### src/rtl/matmul_sequencer_pkg.sv
// Shared definitions for the 3x3 matrix multiply sequencer.
// Holds the default widths, the FSM state encoding and the job length constants.
package matmul_sequencer_pkg;

    localparam int DEFAULT_ENTRY_SIZE    = 5;
    localparam int DEFAULT_RESENTRY_SIZE = 9;

    localparam int JOB_FULL   = 18;
    localparam int JOB_A_ONLY = 9;
    localparam int RES_COUNT  = 9;

    typedef enum logic [1:0] {
        LOAD    = 2'd0,
        COMPUTE = 2'd1,
        OUT     = 2'd2
    } state_t;

endpackage

### src/rtl/matmul_sequencer_mult.sv
// Combinational 3x3 unsigned matrix multiplier; rows are packed with column 0 in the MSBs.
// Each result entry is reduced modulo 2^RESENTRY_SIZE.
module matrixmultiplication3by3
    import matmul_sequencer_pkg::*;
#(
    parameter int ENTRY_SIZE    = DEFAULT_ENTRY_SIZE,
    parameter int RESENTRY_SIZE = DEFAULT_RESENTRY_SIZE
) (
    input  logic [3*ENTRY_SIZE-1:0]    a_row0,
    input  logic [3*ENTRY_SIZE-1:0]    a_row1,
    input  logic [3*ENTRY_SIZE-1:0]    a_row2,
    input  logic [3*ENTRY_SIZE-1:0]    b_row0,
    input  logic [3*ENTRY_SIZE-1:0]    b_row1,
    input  logic [3*ENTRY_SIZE-1:0]    b_row2,
    output logic [3*RESENTRY_SIZE-1:0] c_row0,
    output logic [3*RESENTRY_SIZE-1:0] c_row1,
    output logic [3*RESENTRY_SIZE-1:0] c_row2
);

    // Accumulator wide enough for three full products, and never narrower than the result.
    localparam int ACC_W = (2*ENTRY_SIZE+2 > RESENTRY_SIZE) ? 2*ENTRY_SIZE+2 : RESENTRY_SIZE;

    logic [3*ENTRY_SIZE-1:0]  a_rows [3];
    logic [3*ENTRY_SIZE-1:0]  b_rows [3];
    logic [RESENTRY_SIZE-1:0] c_ent  [3][3];
    logic [ACC_W-1:0]         acc;

    assign a_rows[0] = a_row0;
    assign a_rows[1] = a_row1;
    assign a_rows[2] = a_row2;
    assign b_rows[0] = b_row0;
    assign b_rows[1] = b_row1;
    assign b_rows[2] = b_row2;

    always_comb begin
        acc = '0;
        for (int i = 0; i < 3; i++) begin
            for (int j = 0; j < 3; j++) begin
                acc = '0;
                for (int k = 0; k < 3; k++) begin
                    acc = acc + ACC_W'(a_rows[i][(2-k)*ENTRY_SIZE +: ENTRY_SIZE])
                              * ACC_W'(b_rows[k][(2-j)*ENTRY_SIZE +: ENTRY_SIZE]);
                end
                c_ent[i][j] = acc[RESENTRY_SIZE-1:0];
            end
        end
    end

    assign c_row0 = {c_ent[0][0], c_ent[0][1], c_ent[0][2]};
    assign c_row1 = {c_ent[1][0], c_ent[1][1], c_ent[1][2]};
    assign c_row2 = {c_ent[2][0], c_ent[2][1], c_ent[2][2]};

endmodule

### src/rtl/matmul_sequencer.sv
// Streams A and B in over valid/ready, runs one 3x3 multiply per job and streams C out.
// B-reuse mode lets a job carry only A when a B matrix is already held.
module matmul_sequencer
    import matmul_sequencer_pkg::*;
#(
    parameter int ENTRY_SIZE    = DEFAULT_ENTRY_SIZE,
    parameter int RESENTRY_SIZE = DEFAULT_RESENTRY_SIZE
) (
    input  logic                     clk,
    input  logic                     reset,
    input  logic                     in_valid,
    output logic                     in_ready,
    input  logic [ENTRY_SIZE-1:0]    in_data,
    input  logic                     reuse_b,
    output logic                     out_valid,
    input  logic                     out_ready,
    output logic [RESENTRY_SIZE-1:0] out_data,
    output logic                     out_last,
    output logic                     busy
);

    state_t state, next_state;

    logic [4:0] in_cnt;
    logic [3:0] out_cnt;
    logic       b_loaded;
    logic       reuse_mode;

    logic [ENTRY_SIZE-1:0]    a_mat [9];
    logic [ENTRY_SIZE-1:0]    b_mat [9];
    logic [RESENTRY_SIZE-1:0] c_mat [9];

    logic [3*ENTRY_SIZE-1:0]    a_rows [3];
    logic [3*ENTRY_SIZE-1:0]    b_rows [3];
    logic [3*RESENTRY_SIZE-1:0] c_rows [3];

    logic       in_fire, out_fire, eff_reuse, last_in, last_out;
    logic [4:0] job_len;
    logic [4:0] b_off;

    assign in_fire  = in_valid & in_ready;
    assign out_fire = out_valid & out_ready;
    // Mode is decided on the first entry; a reuse request without a stored B falls back to a full job.
    assign eff_reuse = (in_cnt == 5'd0) ? (reuse_b & b_loaded) : reuse_mode;
    assign job_len   = eff_reuse ? 5'(JOB_A_ONLY) : 5'(JOB_FULL);
    assign last_in   = in_fire && (in_cnt == job_len - 5'd1);
    assign last_out  = out_fire && (out_cnt == 4'(RES_COUNT - 1));
    assign b_off     = in_cnt - 5'd9;

    for (genvar r = 0; r < 3; r++) begin : g_pack
        assign a_rows[r] = {a_mat[3*r], a_mat[3*r+1], a_mat[3*r+2]};
        assign b_rows[r] = {b_mat[3*r], b_mat[3*r+1], b_mat[3*r+2]};
    end

    matrixmultiplication3by3 #(
        .ENTRY_SIZE   (ENTRY_SIZE),
        .RESENTRY_SIZE(RESENTRY_SIZE)
    ) u_mult (
        .a_row0(a_rows[0]),
        .a_row1(a_rows[1]),
        .a_row2(a_rows[2]),
        .b_row0(b_rows[0]),
        .b_row1(b_rows[1]),
        .b_row2(b_rows[2]),
        .c_row0(c_rows[0]),
        .c_row1(c_rows[1]),
        .c_row2(c_rows[2])
    );

    always_ff @(posedge clk) begin
        if (reset) state <= LOAD;
        else       state <= next_state;
    end

    always_comb begin
        next_state = state;
        case (state)
            LOAD:    if (last_in)  next_state = COMPUTE;
            COMPUTE:               next_state = OUT;
            OUT:     if (last_out) next_state = LOAD;
            default:               next_state = LOAD;
        endcase
    end

    always_comb begin
        in_ready  = (state == LOAD);
        out_valid = (state == OUT);
        out_last  = out_valid && (out_cnt == 4'(RES_COUNT - 1));
        out_data  = out_valid ? c_mat[out_cnt] : '0;
        busy      = !((state == LOAD) && (in_cnt == 5'd0));
    end

    always_ff @(posedge clk) begin
        if (reset) begin
            in_cnt     <= '0;
            out_cnt    <= '0;
            b_loaded   <= 1'b0;
            reuse_mode <= 1'b0;
        end else begin
            if (in_fire) begin
                in_cnt <= last_in ? 5'd0 : in_cnt + 5'd1;
                if (in_cnt == 5'd0) reuse_mode <= eff_reuse;
                if (last_in && !eff_reuse) b_loaded <= 1'b1;
            end
            if (state == COMPUTE) out_cnt <= '0;
            else if (out_fire)    out_cnt <= out_cnt + 4'd1;
        end
    end

    always_ff @(posedge clk) begin
        if (reset) begin
            for (int i = 0; i < 9; i++) begin
                a_mat[i] <= '0;
                b_mat[i] <= '0;
                c_mat[i] <= '0;
            end
        end else begin
            if (in_fire) begin
                if (in_cnt < 5'd9) a_mat[in_cnt[3:0]] <= in_data;
                else               b_mat[b_off[3:0]]  <= in_data;
            end
            if (state == COMPUTE) begin
                for (int r = 0; r < 3; r++) begin
                    for (int c = 0; c < 3; c++) begin
                        c_mat[3*r+c] <= c_rows[r][(2-c)*RESENTRY_SIZE +: RESENTRY_SIZE];
                    end
                end
            end
        end
    end

endmodule

### config.mk
export PLATFORM = asap7
export DESIGN_NAME = matmul_sequencer
export DESIGN_NICKNAME = d
export VERILOG_FILES = /design/src/rtl/matmul_sequencer_pkg.sv /design/src/rtl/matmul_sequencer_mult.sv /design/src/rtl/matmul_sequencer.sv
export SDC_FILE = /design/constraint.sdc
export NUM_CORES = 2
export LEC_CHECK = 0
export ABC_AREA = 1
export BUFFER_PORTS_ARGS = -buffer_cell BUFx2_ASAP7_75t_R
export CAP_MARGIN = 15
export CORE_ASPECT_RATIO = 0.9
export CORE_MARGIN = 2.5
export CORE_UTILIZATION = 55
export CORNER = BC
export DETAILED_ROUTE_END_ITERATION = 6
export PLACE_DENSITY = 0.81
export SYNTH_ARGS = -nofsm -noshare
export SYNTH_HDL_FRONTEND = slang
export SYNTH_SLANG_ARGS = --single-unit
### constraint.sdc
# times in ps, capacitances in fF
create_clock -name clk -period 1070 [get_ports clk]
set_input_delay 107 -clock clk [delete_from_list [all_inputs] [get_ports clk]]
set_output_delay 107 -clock clk [all_outputs]
set_load 2 [all_outputs]
==> flow_summary.yaml <==
timing:
  min_period_ps: 605
  finalSetupTns_ps: 0
  relSlewSlack: 0.206
  finalCritPeriodShare: 0.565
  fin_ws_ps: 465
  drv_slew: 0
  setup_viol: 0
  worstMarginPinSlew_ps: 254
  rsz0062_at_grt: "false"
  hold_viol_final: 0
  fmax_mhz: 1650
  clock_skew_ps: 30.3
placed_design:
  place_area_um2: 425
  gp_congestion: 0.645
  pre_cts_slack_ps: 468
  port_buffers: 22
  dp_cells: 3908
  dp_hpwl_um: 8180
finish:
  finalNetCount: 4090
  insertedDiodeCount: 0
  area_delta_synth_final_pct: 0.0470
  final_area_um2: 435
  drive_gt1_frac: 0.230
  mostFrequentLayoutCells: "867 x INVx1, 683 x NOR2x1, 399 x FAx1"
  final_cells: 3939
  layout_commonest_cell: "INVx1"
  fillCellCount: 3873
clock_tree:
  clockRootBuffer: "BUFx8"
  cts_tree: "done"
  cts_hold_buf: 0
  h-tree-depth: 4
  clkTransAtPathRegs_ps: 14
  cts_setup_buffers: 0
  numCtsBuffers: 17
  clock_latency_ps: 84
  cts.sinks: 188
  cts_resized: 0
  clockBufferDepth: 2
worst_setup_path:
  cp_max_fo: 18
  cp-start-kind: "flop"
  crit_path_end_kind: "flop"
  crit_slowest_cell: "DFFHQNx1"
  crit_arrival_ps: 668
  slowest_delay_ps: 102
  critPathKind: "flop to flop"
  cpMostUsedCell: "FAx1"
  cp_cell_sequence: "NOR2x1 > FAx1 > INVx1 > FAx1 > INVx1 > FAx1 > INVx1 > FAx1 > INVx1 > FAx1 > INVx1 > FAx1 > XOR2x2 > NAND2x1 > OAI21x1 > XOR2x2 > OAI21x1 > OAI21x1"
  critPathRequiredTime_ps: 1133
floorplan:
  num_rows: 98
  die_w_um: 34.6
  start_util: 0.556
  io_pins: 23
  die_h_um: 31.7
  dieArea_um2: 1100
  core_area_um2: 782
logic_synthesis:
  avgSynthCellArea_um2: 0.112
  synth_top_area_frac: 0.187
  yosysUniqueCellTypes: 43
  synth_top_area_cell: "FAx1"
  ys_top_cells_by_area: "FAx1 19%, XOR2x2 14%, NOR2x1 14%, DFFHQNx1 13%, INVx1 8.7%"
  syn_nets: 4282
  seq_area_frac_synth: 0.126
  async_reset_ff_frac: 0
  ys.flop_type: "DFFHQNx1"
  synth_area_um2: 434
  synth-seq-cells: 188
  yosysWarningCount: 8
  synthesis.instances: 3873
route:
  vias_per_cell: 7.59
  wl_m3_um: 4800
  wl_m4_um: 2000
  wl_per_cell_um: 2.65
  wirelength_um: 10400
  final_antenna_net_count: 0
  m2_length_um: 3450
  dr.pass1.iters: 5
  via_count: 29900
  detailedRoute.firstIterationViolations: 848
  remaining_drc_errors: 0
global_route:
  overflow: 0
  grt_pass1_wl_um: 15600
  grt_max_degree: 87
  first_global_vias: 26700
  grt_usage: 0.114
power_and_ir_drop:
  cellPowerDensity_nw_per_um2: 1650
  vdd.ir_drop.worst_uv: 1920
  p_leak_nw: 304
  finalPower_mw: 0.716
run_status:
  status: "finished, final reports clean"
run:
  drv_cap: 0
hold_path:
  hp-class: "flop to flop"
## power breakdown
| group | switching (mW) | internal (mW) | leakage [nW] | total (mW) |
|---|---|---|---|---|
| logic | 0.0396 | 0.0165 | 264 | 0.0564 |
| registers | 0.0211 | 0.271 | 31.0 | 0.292 |
| clock network | 0.131 | 0.238 | 9.04 | 0.368 |
## critical path, delay by kind of cell, from the launching register on
| kind | cells | cell delay (ps) |
|---|---|---|
| adder cells (fa/ha/maj) | 6 | 260 |
| flip-flops | 1 | 102 |
| buffers and inverters | 5 | 77 |
| XOR/XNOR | 2 | 69 |
| AND/OR/NAND/NOR | 2 | 43 |
| AO/OA/AOI/OAI | 3 | 36 |
## cell usage after synthesis (4+ instances only)
| master | count |
|---|---|
| XOR2x1 | 7 |
| OR5x1 | 20 |
| NOR2x1 | 684 |
| AND3x1 | 47 |
| BUFx3 | 31 |
| OA211x2 | 7 |
| AO21x1 | 56 |
| OAI21x1 | 100 |
| FAx1 | 399 |
| XNOR2x2 | 55 |
| NAND3x1 | 10 |
| INVx1 | 867 |
| BUFx2 | 193 |
| NAND2x1 | 179 |
| OR4x1 | 21 |
| OR3x1 | 11 |
| DFFHQNx1 | 188 |
| OR2x2 | 20 |
| MAJx2 | 6 |
| AND2x2 | 175 |
| AO21x2 | 6 |
| NAND2x2 | 16 |
| OA21x2 | 108 |
| INVx2 | 4 |
| AO22x1 | 54 |
| NOR3x1 | 20 |
| OAI22x1 | 37 |
| BUFx4f | 4 |
| AND3x2 | 4 |
| XOR2x2 | 383 |
| AO32x1 | 80 |
| AOI21x1 | 62 |
## per-stage QoR
stage | hold slack, ps | util
detailed placement | 43.3 | 0.544
floorplan | 41.4 | -
global placement | 42.8 | 0.544
finish | 43.5 | 0.556
CTS | 43.6 | 0.556
global route | 44.8 | 0.556
## worst paths after layout
path	depth (start not counted)	slack, ps	startpoint	to
worst max-delay path	18	465	a_mat[1][3]$_SDFFCE_PN0P_	c_mat[1][8]$_SDFFCE_PN0P_
worst min-delay path	1	44	out_cnt[3]$_SDFFE_PP0P_	flop
worst max register to register	18	465	a_mat[1][3]$_SDFFCE_PN0P_	c_mat[1][8]$_SDFFCE_PN0P_
worst min register to register	1	44	out_cnt[3]$_SDFFE_PP0P_	flop
## registers in the layout, summed over array words and instances, names as in the netlist, named ones only
signal      count
in_cnt          5
reuse_mode      1
c_mat          81
a_mat          45
b_mat          45
out_cnt         4
state           2
b_loaded        1
## metal layers
metal | share of wire | GRT usage | vias to the layer above
M5 | 0.013 | 0.0119 | 24
M2 | 0.33 | 0.272 | 16500
M7 | 0 | 0 | -
M6 | 0.0031 | 0.00182 | 0
M1 | - | - | 10300
M4 | 0.19 | 0.0585 | 154
M3 | 0.46 | 0.216 | 2851
## kinds of logic after synthesis
kind of cell | share of synthesized area
flip-flops | 0.126
buffers and inverters | 0.131
XOR/XNOR | 0.165
AO/OA/AOI/OAI | 0.134
AND/OR/NAND/NOR | 0.255
adder cells (fa/ha/maj) | 0.189
## final cells by class
type | count | area (um^2) | share of cell area
repair buffers | 23 | 1.69 | 0.00389
clock inverters | 6 | 1.36 | 0.00312
clock buffers | 25 | 8.24 | 0.0190
well taps | 246 | 7.17 | 0.0165
flip-flops and latches | 188 | 54.8 | 0.126
inverters | 874 | 38.4 | 0.0885
multi-input cells | 2577 | 323 | 0.743
(Power assumes the default switching activity.)
